Note: the PDK is modified. The flow below ran on IHP SG13G2 with a modified .lib file, in which the cells' delays, pin capacitances and power were randomly rescaled. The results are therefore not those of the original IHP SG13G2. The other PDK files (.lef, .gds, wire RC) are unchanged.

`src/rtl/rt_pkg.sv`:
```
// Shared ray-tracing fixed-point definitions.
// Used by the intersection stage and by closest_hit.
//   fixed_t   : signed Q16.16 distance
//   FIXED_ONE : 1.0 in Q16.16
//   FIXED_MAX : largest representable distance (ray far clip default)
package rt_pkg;

  typedef logic signed [31:0] fixed_t;

  localparam fixed_t FIXED_ONE = 32'sh0001_0000;
  localparam fixed_t FIXED_MAX = 32'sh7FFF_FFFF;

endpackage

```
`src/rtl/closest_hit.sv`:
```
// closest_hit: reduces a ray's stream of per-triangle intersection results to a single
// nearest-hit summary.
//
// Ports:
//   i_clk, i_rst   : clock, synchronous active-high reset
//   i_start        : pulse, begin a new ray; samples i_num_tris (and i_any_mode if enabled)
//   i_num_tris     : number of results expected for the ray
//   i_any_mode     : (only with CLOSEST_HIT_ANY_EN) finish the ray on its first accepted hit
//   i_valid        : intersection result valid
//   i_result       : intersection hit flag
//   i_t            : intersection distance, signed Q16.16
//   o_busy         : collecting results for a ray
//   o_valid        : one-cycle pulse, summary outputs valid
//   o_hit          : at least one accepted hit
//   o_t            : nearest accepted t, T_FAR if no hit
//   o_tri_id       : arrival index of the nearest hit, 0 if no hit
//
// Optional feature macro: CLOSEST_HIT_ANY_EN (any-hit early-out for shadow rays).
module closest_hit
  import rt_pkg::*;
#(
  parameter int unsigned TRI_ID_W = 16,
  parameter fixed_t      T_FAR    = FIXED_MAX
) (
  input  logic                i_clk,
  input  logic                i_rst,
  input  logic                i_start,
  input  logic [TRI_ID_W-1:0] i_num_tris,
`ifdef CLOSEST_HIT_ANY_EN
  input  logic                i_any_mode,
`endif
  input  logic                i_valid,
  input  logic                i_result,
  input  fixed_t              i_t,
  output logic                o_busy,
  output logic                o_valid,
  output logic                o_hit,
  output fixed_t              o_t,
  output logic [TRI_ID_W-1:0] o_tri_id
);

  typedef enum logic [1:0] {StIdle, StCollect, StDone} state_e;

  state_e                state_q, state_d;
  logic [TRI_ID_W-1:0]   count_q, count_d;
  logic [TRI_ID_W-1:0]   num_q, num_d;
  fixed_t                best_t_q, best_t_d;
  logic [TRI_ID_W-1:0]   best_id_q, best_id_d;
  logic                  hit_q, hit_d;
  logic                  any_q, any_d;
  logic                  out_hit_q;
  fixed_t                out_t_q;
  logic [TRI_ID_W-1:0]   out_id_q;
  logic                  any_start;
  logic                  accept;

`ifdef CLOSEST_HIT_ANY_EN
  assign any_start = i_any_mode;
`else
  assign any_start = 1'b0;
`endif

  always_comb begin
    state_d   = state_q;
    count_d   = count_q;
    num_d     = num_q;
    best_t_d  = best_t_q;
    best_id_d = best_id_q;
    hit_d     = hit_q;
    any_d     = any_q;
    accept    = 1'b0;

    unique case (state_q)
      StIdle: ;
      StCollect: begin
        if (i_valid) begin
          // Strict compare: an equal t keeps the earlier index.
          accept  = i_result && (i_t < best_t_q);
          count_d = count_q + 1'b1;
          if (accept) begin
            best_t_d  = i_t;
            best_id_d = count_q;
            hit_d     = 1'b1;
          end
          if ((count_q == num_q - 1'b1) || (any_q && accept)) begin
            state_d = StDone;
          end
        end
      end
      StDone:  state_d = StIdle;
      default: state_d = StIdle;
    endcase

    // A start in any state wins: it aborts a ray in flight (dropping a coincident result)
    // or overlaps the DONE cycle, whose outputs were already registered.
    if (i_start) begin
      count_d   = '0;
      num_d     = i_num_tris;
      best_t_d  = T_FAR;
      best_id_d = '0;
      hit_d     = 1'b0;
      any_d     = any_start;
      state_d   = (i_num_tris == '0) ? StDone : StCollect;
    end
  end

  always_ff @(posedge i_clk) begin
    if (i_rst) begin
      state_q   <= StIdle;
      count_q   <= '0;
      num_q     <= '0;
      best_t_q  <= T_FAR;
      best_id_q <= '0;
      hit_q     <= 1'b0;
      any_q     <= 1'b0;
      out_hit_q <= 1'b0;
      out_t_q   <= T_FAR;
      out_id_q  <= '0;
    end else begin
      state_q   <= state_d;
      count_q   <= count_d;
      num_q     <= num_d;
      best_t_q  <= best_t_d;
      best_id_q <= best_id_d;
      hit_q     <= hit_d;
      any_q     <= any_d;
      // Summary registers load only on entry to DONE and hold until the next one.
      if (state_d == StDone) begin
        out_hit_q <= hit_d;
        out_t_q   <= best_t_d;
        out_id_q  <= best_id_d;
      end
    end
  end

  assign o_busy   = (state_q == StCollect);
  assign o_valid  = (state_q == StDone);
  assign o_hit    = out_hit_q;
  assign o_t      = out_t_q;
  assign o_tri_id = out_id_q;

endmodule

```
`config.mk`:
```
export PLATFORM = ihp-sg13g2
export DESIGN_NAME = closest_hit
export DESIGN_NICKNAME = d
export VERILOG_FILES = /design/src/rtl/rt_pkg.sv /design/src/rtl/closest_hit.sv
export SDC_FILE = /design/constraint.sdc
export NUM_CORES = 1
export LEC_CHECK = 0
export BUFFER_PORTS_ARGS = -buffer_cell sg13g2_buf_2
export CORE_MARGIN = 18
export CORE_UTILIZATION = 50
export CTS_CLUSTER_SIZE = 4
export DETAILED_ROUTE_END_ITERATION = 12
export LIB_FILES = /design/modified/sg13g2_stdcell_typ_1p20V_25C.lib
export PLACE_DENSITY = 0.66
export SLEW_MARGIN = 20
export SYNTH_ARGS = -nofsm -noshare
export SYNTH_HDL_FRONTEND = slang
export SYNTH_SLANG_ARGS = --single-unit
```
`constraint.sdc`:
```
create_clock -name i_clk -period 4.2 [get_ports i_clk]
set_input_delay 0.21 -clock i_clk [delete_from_list [all_inputs] [get_ports i_clk]]
set_output_delay 0.21 -clock i_clk [all_outputs]
set_load 0.05 [all_outputs]
```
`ihp-sg13g2_excerpts/config.mk`:
```
# Some lines of ihp-sg13g2/config.mk
# The design's config.mk overrides what is set with ?=.
export DONT_USE_CELLS += \
sg13g2_lgcp_1 \
sg13g2_sighold \
sg13g2_slgcp_1 \
sg13g2_dfrbp_2
export IO_PLACER_V ?= Metal2
export IO_PLACER_H ?= Metal3
export MIN_ROUTING_LAYER    ?= Metal2
export MAX_ROUTING_LAYER    ?= Metal5
```
`ihp-sg13g2_excerpts/tech.lef`:
```
# Some lines of ihp-sg13g2/lef/sg13g2_tech.lef
LAYER Metal2
  TYPE ROUTING ;
  DIRECTION VERTICAL ;
  PITCH 0.48 ;
  WIDTH 0.20 ;
END Metal2
LAYER Metal3
  TYPE ROUTING ;
  DIRECTION HORIZONTAL ;
  PITCH 0.42 ;
  WIDTH 0.20 ;
END Metal3
LAYER Metal4
  TYPE ROUTING ;
  DIRECTION VERTICAL ;
  PITCH 0.48 ;
  WIDTH 0.20 ;
END Metal4
LAYER Metal5
  TYPE ROUTING ;
  DIRECTION HORIZONTAL ;
  PITCH 0.42 ;
  WIDTH 0.20 ;
END Metal5
# Some lines of ihp-sg13g2/lef/sg13g2_stdcell.lef
SITE CoreSite
  CLASS CORE ;
  SIZE 0.48 BY 3.78 ;
END CoreSite
```
`ihp-sg13g2_excerpts/setRC.tcl`:
```
# Some lines of ihp-sg13g2/setRC.tcl
# kohm/um and pF/um, for estimates until the routed wires are extracted.
set_layer_rc -layer Metal2 -resistance 2.53519E-03 -capacitance 1.69121E-04
set_layer_rc -layer Metal3 -resistance 1.54329E-03 -capacitance 1.82832E-04
set_layer_rc -layer Metal4 -resistance 6.31424E-04 -capacitance 1.66454E-04
set_layer_rc -layer Metal5 -resistance 6.84051E-04 -capacitance 8.57431E-05
set_wire_rc -signal -resistance 2.07259E-03 -capacitance 1.73072E-04
set_wire_rc -clock -resistance 2.48603E-03 -capacitance 1.44812E-04
```
`ihp-sg13g2_excerpts/modified/cells.lib`:
```
/* Modified .lib (not the original IHP SG13G2 values) */
/* An excerpt, not the whole library; the values are the modified ones that the flow read. Cells:
   for some kinds of gate, the type with the most instances after synthesis. It also covers part of
   the worst setup path after layout. Delay tables are given for some arcs of that path, cut to the
   rows and columns near its slews and loads. The other tables are samples, cut to their first index
   points. Other cells, attributes and tables are omitted. */
/* /design/modified/sg13g2_stdcell_typ_1p20V_25C.lib (modified) */
library (sg13g2_stdcell_typ_1p20V_25C) {
  delay_model : table_lookup;
  capacitive_load_unit (1,pf);
  leakage_power_unit : "1pW";
  time_unit : "1ns";
  voltage_unit : "1V";
  nom_voltage : 1.2;
  power_lut_template (POWER_7x7ds1) {
    variable_1 : input_transition_time;
    variable_2 : total_output_net_capacitance;
  }
  lu_table_template (TIMING_DELAY_7x7ds1) {
    variable_1 : input_net_transition;
    variable_2 : total_output_net_capacitance;
  }
  power_lut_template (passive_POWER_7x1ds1) {
    variable_1 : input_transition_time;
  }
  cell (sg13g2_a21oi_1) {
    area : 9.072;
    cell_leakage_power : 234.678;
    pin (Y) {
      direction : "output";
      function : "!((A1*A2)+B1)";
      internal_power () {
        related_pin : "B1";
        rise_power (POWER_7x7ds1) {
          index_1 ("0.0186, 0.0966, 0.174");
          index_2 ("0.001, 0.0234");
          values ( \
            "0.00187406, 0.00224798", \
            "0.00182439, 0.00204001", \
            "0.00195308, 0.00197604" \
          );
        }
      }
    }
    pin (A1) {
      direction : "input";
      capacitance : 0.002381;
      rise_capacitance : 0.00235888;
      fall_capacitance : 0.00240312;
    }
    pin (A2) {
      direction : "input";
      capacitance : 0.0024091;
      rise_capacitance : 0.0024457;
      fall_capacitance : 0.0023725;
    }
    pin (B1) {
      direction : "input";
      capacitance : 0.00227385;
      rise_capacitance : 0.00232955;
      fall_capacitance : 0.00221815;
    }
  }
  cell (sg13g2_a21oi_2) {
    area : 14.5152;
    pin (Y) {
      direction : "output";
      function : "!((A1*A2)+B1)";
      timing () {
        related_pin : "A2";
        timing_sense : negative_unate;
        timing_type : combinational;
        cell_rise (TIMING_DELAY_7x7ds1) {
          index_1 ("0.0186, 0.0966, 0.174");
          index_2 ("0.001, 0.0468");
          values ( \
            "0.0917917, 0.334301", \
            "0.141387, 0.393941", \
            "0.170163, 0.444044" \
          );
        }
      }
    }
    pin (A1) {
      direction : "input";
      capacitance : 0.0045923;
      rise_capacitance : 0.00454891;
      fall_capacitance : 0.00463569;
    }
    pin (A2) {
      direction : "input";
      capacitance : 0.00480342;
      rise_capacitance : 0.00487537;
      fall_capacitance : 0.00473147;
    }
    pin (B1) {
      direction : "input";
      capacitance : 0.00445569;
      rise_capacitance : 0.0045675;
      fall_capacitance : 0.00434386;
    }
  }
  cell (sg13g2_and2_1) {
    area : 9.072;
    cell_leakage_power : 322.007;
    pin (X) {
      direction : "output";
      function : "(A*B)";
    }
    pin (A) {
      direction : "input";
      capacitance : 0.0021866;
      rise_capacitance : 0.00218816;
      fall_capacitance : 0.00218504;
    }
    pin (B) {
      direction : "input";
      capacitance : 0.00218106;
      rise_capacitance : 0.00222697;
      fall_capacitance : 0.00213516;
    }
  }
  cell (sg13g2_and4_1) {
    area : 14.5152;
    pin (X) {
      direction : "output";
      function : "(A*B*C*D)";
      timing () {
        related_pin : "A";
        timing_sense : positive_unate;
        timing_type : combinational;
        cell_fall (TIMING_DELAY_7x7ds1) {
          index_1 ("0.0966, 0.174, 0.3294");
          index_2 ("0.001, 0.0234");
          values ( \
            "0.130062, 0.206418", \
            "0.159846, 0.238672", \
            "0.201861, 0.28662" \
          );
        }
      }
    }
    pin (A) {
      direction : "input";
      capacitance : 0.002038;
      rise_capacitance : 0.0020265;
      fall_capacitance : 0.0020495;
    }
    pin (B) {
      direction : "input";
      capacitance : 0.00214638;
      rise_capacitance : 0.00217602;
      fall_capacitance : 0.00211673;
    }
    pin (C) {
      direction : "input";
      capacitance : 0.00214242;
      rise_capacitance : 0.00218007;
      fall_capacitance : 0.00210477;
    }
    pin (D) {
      direction : "input";
      capacitance : 0.00214927;
      rise_capacitance : 0.00219504;
      fall_capacitance : 0.00210349;
    }
  }
  cell (sg13g2_buf_1) {
    area : 7.2576;
    cell_leakage_power : 191.952;
    pin (X) {
      direction : "output";
      function : "A";
      timing () {
        related_pin : "A";
        timing_sense : positive_unate;
        timing_type : combinational;
        cell_rise (TIMING_DELAY_7x7ds1) {
          index_1 ("0.174, 0.3294, 0.6408");
          index_2 ("0.0234, 0.039, 0.0648");
          values ( \
            "0.27837, 0.349379, 0.466635", \
            "0.330408, 0.401283, 0.518009", \
            "0.405883, 0.476151, 0.592728" \
          );
        }
      }
    }
    pin (A) {
      direction : "input";
      capacitance : 0.00208232;
      rise_capacitance : 0.00210931;
      fall_capacitance : 0.00205533;
    }
  }
  cell (sg13g2_dfrbpq_1) {
    area : 48.9888;
    cell_leakage_power : 607.514;
    pin (Q) {
      direction : "output";
      function : "IQ";
      timing () {
        related_pin : "CLK";
        timing_sense : non_unate;
        timing_type : rising_edge;
        cell_fall (TIMING_DELAY_7x7ds1) {
          index_1 ("0.0186, 0.0966");
          index_2 ("0.001, 0.0234, 0.039");
          values ( \
            "0.310113, 0.420327, 0.489899", \
            "0.385707, 0.496175, 0.566022" \
          );
        }
      }
    }
    pin (CLK) {
      direction : "input";
      capacitance : 0.00193878;
      rise_capacitance : 0.00207854;
      fall_capacitance : 0.00177571;
      internal_power () {
        rise_power (passive_POWER_7x1ds1) {
          index_1 ("0.0186, 0.0966");
          values ( \
            "0.00916884, 0.00884821" \
          );
        }
      }
    }
    pin (D) {
      direction : "input";
      capacitance : 0.000993734;
      rise_capacitance : 0.000986671;
      fall_capacitance : 0.0010008;
    }
    pin (RESET_B) {
      direction : "input";
      capacitance : 0.00356066;
      rise_capacitance : 0.00356761;
      fall_capacitance : 0.00355487;
    }
    ff (IQ,IQN) {
      clear : "RESET_B'";
      clocked_on : "CLK";
      next_state : "D";
    }
  }
  cell (sg13g2_inv_1) {
    area : 5.4432;
    cell_leakage_power : 134.827;
    pin (Y) {
      direction : "output";
      function : "!(A)";
      timing () {
        related_pin : "A";
        timing_sense : negative_unate;
        timing_type : combinational;
        cell_rise (TIMING_DELAY_7x7ds1) {
          index_1 ("0.0186, 0.0966");
          index_2 ("0.001, 0.0234");
          values ( \
            "0.0322866, 0.133288", \
            "0.0625384, 0.199985" \
          );
        }
      }
    }
    pin (A) {
      direction : "input";
      capacitance : 0.00249468;
      rise_capacitance : 0.0025397;
      fall_capacitance : 0.00244967;
    }
  }
  cell (sg13g2_mux2_1) {
    area : 18.144;
    cell_leakage_power : 283.29;
    pin (X) {
      direction : "output";
      function : "(!S*A0)+(S*A1)";
      timing () {
        related_pin : "A0";
        timing_sense : positive_unate;
        timing_type : combinational;
        cell_rise (TIMING_DELAY_7x7ds1) {
          index_1 ("0.0186, 0.0966, 0.174");
          index_2 ("0.001, 0.0234");
          values ( \
            "0.145416, 0.275401", \
            "0.210783, 0.34138", \
            "0.255264, 0.387505" \
          );
        }
      }
    }
    pin (A0) {
      direction : "input";
      capacitance : 0.00194638;
      rise_capacitance : 0.00197611;
      fall_capacitance : 0.00191666;
    }
    pin (A1) {
      direction : "input";
      capacitance : 0.00201923;
      rise_capacitance : 0.00204883;
      fall_capacitance : 0.00198962;
    }
    pin (S) {
      direction : "input";
      capacitance : 0.00353522;
      rise_capacitance : 0.00356761;
      fall_capacitance : 0.00350282;
    }
  }
  cell (sg13g2_nand2_1) {
    area : 7.2576;
    cell_leakage_power : 158.429;
    pin (Y) {
      direction : "output";
      function : "!(A*B)";
      internal_power () {
        related_pin : "B";
        rise_power (POWER_7x7ds1) {
          index_1 ("0.0186, 0.0966");
          index_2 ("0.001, 0.0234");
          values ( \
            "0.00117007, 0.00125857", \
            "0.00107857, 0.00117692" \
          );
        }
      }
    }
    pin (A) {
      direction : "input";
      capacitance : 0.00277049;
      rise_capacitance : 0.00281053;
      fall_capacitance : 0.00273045;
    }
    pin (B) {
      direction : "input";
      capacitance : 0.002859;
      rise_capacitance : 0.00297219;
      fall_capacitance : 0.00274579;
    }
  }
  cell (sg13g2_nand2b_2) {
    area : 14.5152;
    pin (Y) {
      direction : "output";
      function : "!(!A_N*B)";
      timing () {
        related_pin : "B";
        timing_sense : negative_unate;
        timing_type : combinational;
        cell_fall (TIMING_DELAY_7x7ds1) {
          index_1 ("0.174, 0.3294, 0.6408");
          index_2 ("0.001, 0.0468");
          values ( \
            "0.0885578, 0.303195", \
            "0.111889, 0.386172", \
            "0.145646, 0.510097" \
          );
        }
      }
    }
    pin (A_N) {
      direction : "input";
      capacitance : 0.00211169;
      rise_capacitance : 0.00214281;
      fall_capacitance : 0.00208059;
    }
    pin (B) {
      direction : "input";
      capacitance : 0.00539103;
      rise_capacitance : 0.00548004;
      fall_capacitance : 0.00530202;
    }
  }
  cell (sg13g2_nor2_1) {
    area : 7.2576;
    cell_leakage_power : 127.702;
    pin (Y) {
      direction : "output";
      function : "!(A+B)";
    }
    pin (A) {
      direction : "input";
      capacitance : 0.00243254;
      rise_capacitance : 0.00240974;
      fall_capacitance : 0.00245534;
    }
    pin (B) {
      direction : "input";
      capacitance : 0.00233525;
      rise_capacitance : 0.00239422;
      fall_capacitance : 0.00227627;
    }
  }
  cell (sg13g2_nor4_2) {
    area : 21.7728;
    pin (Y) {
      direction : "output";
      function : "!(A+B+C+D)";
      timing () {
        related_pin : "A";
        timing_sense : negative_unate;
        timing_type : combinational;
        cell_rise (TIMING_DELAY_7x7ds1) {
          index_1 ("0.0186, 0.0966, 0.174");
          index_2 ("0.001, 0.0468");
          values ( \
            "0.144565, 0.501948", \
            "0.177658, 0.535756", \
            "0.199308, 0.56115" \
          );
        }
      }
    }
    pin (A) {
      direction : "input";
      capacitance : 0.0046071;
      rise_capacitance : 0.00455388;
      fall_capacitance : 0.00466032;
    }
    pin (B) {
      direction : "input";
      capacitance : 0.00457373;
      rise_capacitance : 0.00455985;
      fall_capacitance : 0.0045876;
    }
    pin (C) {
      direction : "input";
      capacitance : 0.00453765;
      rise_capacitance : 0.00456012;
      fall_capacitance : 0.00451518;
    }
    pin (D) {
      direction : "input";
      capacitance : 0.00442718;
      rise_capacitance : 0.00457494;
      fall_capacitance : 0.00427941;
    }
  }
  cell (sg13g2_o21ai_1) {
    area : 9.072;
    cell_leakage_power : 277.342;
    pin (Y) {
      direction : "output";
      function : "!((A1+A2)*B1)";
      timing () {
        related_pin : "A1";
        timing_sense : negative_unate;
        timing_type : combinational;
        cell_rise (TIMING_DELAY_7x7ds1) {
          index_1 ("0.0186, 0.0966");
          index_2 ("0.001, 0.0234");
          values ( \
            "0.0715204, 0.239281", \
            "0.102023, 0.273954" \
          );
        }
      }
    }
    pin (A1) {
      direction : "input";
      capacitance : 0.0023938;
      rise_capacitance : 0.00245957;
      fall_capacitance : 0.00232803;
    }
    pin (A2) {
      direction : "input";
      capacitance : 0.00237183;
      rise_capacitance : 0.00250455;
      fall_capacitance : 0.0022391;
    }
    pin (B1) {
      direction : "input";
      capacitance : 0.00227884;
      rise_capacitance : 0.00234273;
      fall_capacitance : 0.00221494;
    }
  }
  cell (sg13g2_or4_1) {
    area : 14.5152;
    cell_leakage_power : 155.136;
    pin (X) {
      direction : "output";
      function : "(A+B+C+D)";
      timing () {
        related_pin : "B";
        timing_sense : positive_unate;
        timing_type : combinational;
        cell_fall (TIMING_DELAY_7x7ds1) {
          index_1 ("0.0966, 0.174, 0.3294");
          index_2 ("0.001, 0.0234, 0.039");
          values ( \
            "0.430252, 0.610528, 0.696263", \
            "0.47125, 0.652789, 0.739011", \
            "0.534861, 0.722496, 0.810059" \
          );
        }
      }
    }
    pin (A) {
      direction : "input";
      capacitance : 0.0020444;
      rise_capacitance : 0.00205481;
      fall_capacitance : 0.002034;
    }
    pin (B) {
      direction : "input";
      capacitance : 0.00197275;
      rise_capacitance : 0.00200048;
      fall_capacitance : 0.00194503;
    }
    pin (C) {
      direction : "input";
      capacitance : 0.00194687;
      rise_capacitance : 0.00198714;
      fall_capacitance : 0.0019066;
    }
    pin (D) {
      direction : "input";
      capacitance : 0.00188201;
      rise_capacitance : 0.00196439;
      fall_capacitance : 0.00179963;
    }
  }
  cell (sg13g2_tiehi) {
    area : 7.2576;
    cell_leakage_power : 88.8411;
    pin (L_HI) {
      direction : "output";
      function : "1";
    }
  }
  cell (sg13g2_xor2_1) {
    area : 14.5152;
    cell_leakage_power : 255.047;
    pin (X) {
      direction : "output";
      function : "(A^B)";
      timing () {
        related_pin : "A";
        timing_sense : non_unate;
        timing_type : combinational;
        cell_rise (TIMING_DELAY_7x7ds1) {
          index_1 ("0.0186, 0.0966, 0.174");
          index_2 ("0.001, 0.0234");
          values ( \
            "0.0839785, 0.272654", \
            "0.124896, 0.319987", \
            "0.149935, 0.359831" \
          );
        }
      }
    }
    pin (A) {
      direction : "input";
      capacitance : 0.00413659;
      rise_capacitance : 0.00418583;
      fall_capacitance : 0.00408735;
    }
    pin (B) {
      direction : "input";
      capacitance : 0.00369764;
      rise_capacitance : 0.00375607;
      fall_capacitance : 0.0036392;
    }
  }
}
```
Results with the modified .lib:
Word-level counts from Yosys, hierarchy flattened
Cells that the tools add are included.

Logic and storage cells: 38. Input bits: 53. Flip-flop bits (word level): 132. Output and inout bits: 51.

Multiplexer cells: 17. $lt $le $gt $ge: 1. Equality and inequality tests: 4. Reductions and logical operators: 5. Add/sub/neg operators: 2.

Operators with widths (number): 32-bit 2-to-1 mux (4); 16-bit 2-to-1 mux (4); 32-bit < comparator (1); 16-bit by 1-bit adder with 16-bit output, second input constant (1); 16-bit == test (1); 16-bit zero test (1); 16-bit by 1-bit subtractor with 16-bit output, second input constant (1); 2-bit 2-to-1 mux (4); 2-bit == test, second input constant (2); 1-bit 2-to-1 mux (4); 2-bit case mux with 2 select lines (1); 2-bit by 1-bit == test with 1-bit output, second input constant (1); 2-bit zero test (1); 2-bit AND reduction (1); 2-bit OR reduction (1); 1-bit logical AND (1).

Depth between registers and ports, before layout
Depth after elaboration: 7. Mapped depth: 13. Gate-level depth less buffers: 10.

Worst setup path after synthesis
No wires, ideal clock.

Path kind: register -> register. From: register num_q[0]. To: register out_id_q[0] (netlist: o_tri_id[0]). Buffers on the path: 2. Clock period less this slack: 2.961 ns. Stages on the path, launching flop included: 13. Arrival: 2.699 ns. Data required time: 3.937 ns. Library setup time: 0.263 ns. Setup slack: 1.239 ns. Cell sequence: dfrbpq_1 -> nor4_2 -> xor2_1 -> a21oi_1 -> or2_1 -> a221oi_1 -> and4_1 -> a21oi_2 -> buf_8 -> buf_8 -> nand2b_1 -> nand4_1 -> nand3_1.

Cells in the longest elaborated chain, start to end: 7.

RTL lines: start, declared (RTL line closest_hit.sv:46) `logic [TRI_ID_W-1:0] num_q, num_d;`; start signal, assigned (RTL line closest_hit.sv:122) `num_q <= num_d;`; 16-bit by 1-bit subtractor with 16-bit output (RTL line closest_hit.sv:85) `if ((count_q == num_q - 1'b1) || (any_q && accept)) begin`; 16-bit == test (RTL line closest_hit.sv:85); 2-bit 2-to-1 mux (RTL line closest_hit.sv:85); 2-bit 2-to-1 mux (RTL line closest_hit.sv:76) `if (i_valid) begin`; 2-bit case mux with 2 select lines (RTL line closest_hit.sv:73) `unique case (state_q)`; 2-bit 2-to-1 mux (RTL line closest_hit.sv:96) `if (i_start) begin`; 2-bit == test (RTL line closest_hit.sv:128) `if (state_d == StDone) begin`; end signal, assigned (RTL line closest_hit.sv:131) `out_id_q <= best_id_d;`; end, declared (RTL line closest_hit.sv:53) `logic [TRI_ID_W-1:0] out_id_q;`.

No other way between the ends. A chain may end at the register's enable or synchronous reset.

Final worst setup path
From: register num_q[0]. To: register out_id_q[5] (netlist: o_tri_id[5]).

Same word-level chain as after synthesis.

The excerpt's cells in the synthesized netlist
Instances and area: dfrbpq_1 (number 132, area of all instances 6466.5 um2); nand2_1 (number 123, area of all instances 892.7 um2); a21oi_1 (number 75, area of all instances 680.4 um2); buf_1 (number 68, area of all instances 493.5 um2); and2_1 (number 67, area of all instances 607.8 um2); nor2_1 (number 47, area of all instances 341.1 um2); o21ai_1 (number 28, area of all instances 254.0 um2); or4_1 (number 26, area of all instances 377.4 um2); xor2_1 (number 24, area of all instances 348.4 um2); inv_1 (number 22, area of all instances 119.8 um2); mux2_1 (number 19, area of all instances 344.7 um2); nand2b_2 (number 13, area of all instances 188.7 um2); a21oi_2 (number 11, area of all instances 159.7 um2); and4_1 (number 6, area of all instances 87.1 um2); nor4_2 (number 2, area of all instances 43.5 um2); tiehi (number 1, area of all instances 7.3 um2); types not in the excerpt (22) (number 447, area of all instances 5210.6 um2); all cells (number 1111, area of all instances 16623.2 um2).

Slew, load and delay along the final worst setup path
Extracted parasitics: loads include the wires, and delays are computed at the effective capacitance, not at the whole load.

Path kind: register -> register. Launch clock arrival: 0.6268 ns.

Arcs: dfrbpq_1 (pins CLK -> Q, edge in and out rise -> fall, input wire delay 0.0000 ns, input slew 0.0357 ns, load capacitance 0.0250 pF, arc delay 0.4440 ns); nor4_2 (pins A -> Y, edge in and out fall -> rise, input wire delay 0.0004 ns, input slew 0.1659 ns, load capacitance 0.0250 pF, arc delay 0.3862 ns); and4_1 (pins A -> X, edge in and out rise -> rise, input wire delay 0.0004 ns, input slew 0.3430 ns, load capacitance 0.0120 pF, arc delay 0.3278 ns); a221oi_1 (pins A1 -> Y, edge in and out rise -> fall, input wire delay 0.0001 ns, input slew 0.1013 ns, load capacitance 0.0038 pF, arc delay 0.1841 ns); or4_1 (pins B -> X, edge in and out fall -> fall, input wire delay 0.0000 ns, input slew 0.1510 ns, load capacitance 0.0049 pF, arc delay 0.4904 ns); and4_1 (pins A -> X, edge in and out fall -> fall, input wire delay 0.0001 ns, input slew 0.0982 ns, load capacitance 0.0125 pF, arc delay 0.1697 ns); a21oi_2 (pins A2 -> Y, edge in and out fall -> rise, input wire delay 0.0001 ns, input slew 0.0683 ns, load capacitance 0.0393 pF, arc delay 0.3314 ns); buf_1 (pins A -> X, edge in and out rise -> rise, input wire delay 0.0008 ns, input slew 0.3438 ns, load capacitance 0.0380 pF, arc delay 0.3995 ns); buf_1 (pins A -> X, edge in and out rise -> rise, input wire delay 0.0010 ns, input slew 0.2629 ns, load capacitance 0.0391 pF, arc delay 0.3791 ns); nand2b_2 (pins B -> Y, edge in and out rise -> fall, input wire delay 0.0007 ns, input slew 0.2695 ns, load capacitance 0.0131 pF, arc delay 0.1690 ns); nand4_1 (pins D -> Y, edge in and out fall -> rise, input wire delay 0.0002 ns, input slew 0.1275 ns, load capacitance 0.0039 pF, arc delay 0.1268 ns); nand3_1 (pins B -> Y, edge in and out rise -> fall, input wire delay 0.0000 ns, input slew 0.0917 ns, load capacitance 0.0033 pF, arc delay 0.1359 ns).

Arrival: 4.1743 ns. Data required time: 4.5632 ns. Setup slack: 0.3889 ns.

Results with the modified .lib:
==> reports/results.ini <==
[sta]
drv_fanout=1
finClkSkew_ns=0.0134
max_slew_margin_pct=76.3
period_share_pct=90.7
rsz0062_at_grt=false
tns_ns=0
finalHoldViolCount=0
whs_ns=0.104
period_minus_slack_ns=3.81
setup_viol=0
slew_viol_final=0
worst_pin_slew_ns=0.595
fmax_mhz=262

[synth]
synth-seq-area-share_pct=38.9
syn_inst=1111
syn_area_sq_mm=0.0166
synthDistinctLibCells=38
synth_area_leaders=dfrbpq_1 39%, nand3_1 6.3%, nand2_1 5.4%
yosysWarnings=1
ys.flop_type=dfrbpq_1
yosysTopAreaCellShare_pct=38.9
synth_top_area_cell=dfrbpq_1
ys_seq_elements=132
synth.avg_cell_area_sq_um=15.0

[clock_network]
cts_buffers=49
htreeDepth=5
clkLatencyLatePin_ns=0.64
path_clk_slew_ns=0.04
holdBufCountCts=18
cts_tree=done
ctsResizeCount=0
cts_buffer_depth=3
cts_setup_buffers=0
clock-sinks=132
root_buffer=buf_8

[grt]
grt_pass1_vias=8115
antenna_found_initial=0
grt_use_total_pct=9.06
grt-ovfl-total=0
grt_max_degree=17
grt_pass1_wl_um=51500

[flow_run]
maxCapViolations=0

[setup_path]
crit_type=flop to flop
cp_top_family=simple AND/OR/NAND/NOR gates
max_stage_delay_ns=0.49
worstSetupEndpointType=flop
worstReg2RegEnd=o_tri_id[5]
crit_chain=nor4_2 > and4_1 > a221oi_1 > or4_1 > and4_1 > a21oi_2 > buf_1 > buf_1 > nand2b_2 > nand4_1 > nand3_1
worstPathMaxFanout=8
r2r_slack_ns=0.39
reg2reg_depth=11
cpMaxStageDelayCell=or4_1
crit_required_ns=4.56
startpoint_type=flop
r2r_start=num_q[0]
worstPathArrival_ns=4.17
critical_path_buf_inv_count=2

[floorplan]
die_h_um=218
fp.dieW_um=218
core_area_sq_mm=0.0323
num_io_pins=104
nWellTaps=0
dieArea_sq_mm=0.0477
row_count=47
initial_core_util_pct=51.4

[status]
status=complete, but fails checks
violations=fanout limit

[worst_hold_path]
min_path_cells=4
hp-start=i_valid
hold_path_class=input port to flop
worstHoldEndpoint=count_q[0]

[routing]
detail-route-antenna-nets=0
vias_per_cell=5.76
routed_wl_um=32400
firstDrtPassIters=5
wl_per_cell_um=23.2
drc_errors=0
num_vias=8048
drtIter0Drc=377

[cells_and_area]
nets=1449
area_growth_pct=17.4
antenna_cells=0
fillers=1784
layout-drive-gt1-share_pct=13.1
final_cell_mix=132 x dfrbpq_1, 132 x tiehi, 123 x nand2_1, 116 x nand3_1, 111 x buf_1

[place]
gp_congestion=0.520
numPortBuffers=103
dpl.hpwl_um=24900

[power_and_ir_drop]
power_density_mw_per_mm2=139
max-vdd-ir-drop_mv=2.27
p_leak_nw=1420

-- synthesized netlist by cell type, drive strengths merged, types with 24 or more instances --
cell type    n
nor2b       28
nand3      116
or4         26
dfrbpq     132
nand3b      49
nand2b      77
nor2        47
buf        126
a21oi       86
o21ai       28
a21o        40
xor2        24
and2        67
nand4       32
nand2      124
-- logic make-up after synthesis --
group / count (synthesis) / synth area share [%]
other cells: 1 / 0.0437
flops: 132 / 38.9
buf+inv: 149 / 10.5
compound gates: 170 / 10.8
simple gates: 602 / 34.3
xor+xnor: 38 / 3.32
mux: 19 / 2.07
-- layout make-up --
| cell class | instances | area, sq um | share of cell area (%) |
|---|---|---|---|
| sequential | 132 | 6470 | 33.1 |
| clock buffer | 53 | 1530 | 7.86 |
| tie | 132 | 958 | 4.91 |
| multi-input combinational | 829 | 8400 | 43.0 |
| timing repair buffer | 230 | 2040 | 10.4 |
| inverter | 22 | 120 | 0.614 |
-- tightest hold or removal path: stages --
cell and delay [ns]:
buf_2 0.17, nand2_1 0.11, xor2_1 0.12, nor2_1 0.05
-- power by group --
group	switching, mW	internal (mW)	total [mW]
clock network	0.402	0.791	1.19
logic	0.104	0.0579	0.163
registers	0.0107	1.35	1.36
-- sequential cells by signal, indices dropped and copies added, names as in the netlist, 2 cells and up --
name	flops
best_id_q	16
best_t_q	32
count_q	16
num_q	16
o_t	32
o_tri_id	16
state_q	2
-- metrics by stage --
stage	instances	util, %	worst slack (ns)	area (sq um)	total power, mW
after floorplan	1242	-	1.24	17600	1.49
after global routing	1398	60.4	0.0488	19500	2.83
after detailed placement	1327	54.7	0.420	17700	1.53
final	1398	60.4	0.389	19500	2.72
after global placement	1327	54.7	0.453	17700	1.53
after CTS	1398	60.4	0.396	19500	2.74
-- worst max path at each step --
stage                start  cells past startpoint           end
3_3_place_gp      num_q[0]                     11  o_tri_id[10]
4_1_cts           num_q[0]                     11   o_tri_id[5]
3_5_place_dp      num_q[0]                     11   o_tri_id[5]
2_1_floorplan     num_q[0]                     12   o_tri_id[0]
5_1_grt        best_t_q[4]                     11       o_t[24]
6_report          num_q[0]                     11   o_tri_id[5]
-- routing by layer --
metal / wire length, um / vias up / GRT usage (%)
Metal4: 764 / 2 / 0
Metal3: 13600 / 148 / 13.9
Metal5: 12 / - / 0
Metal2: 18100 / 3556 / 23.4
Metal1: - / 4342 / -
(Power assumes the default switching activity.)
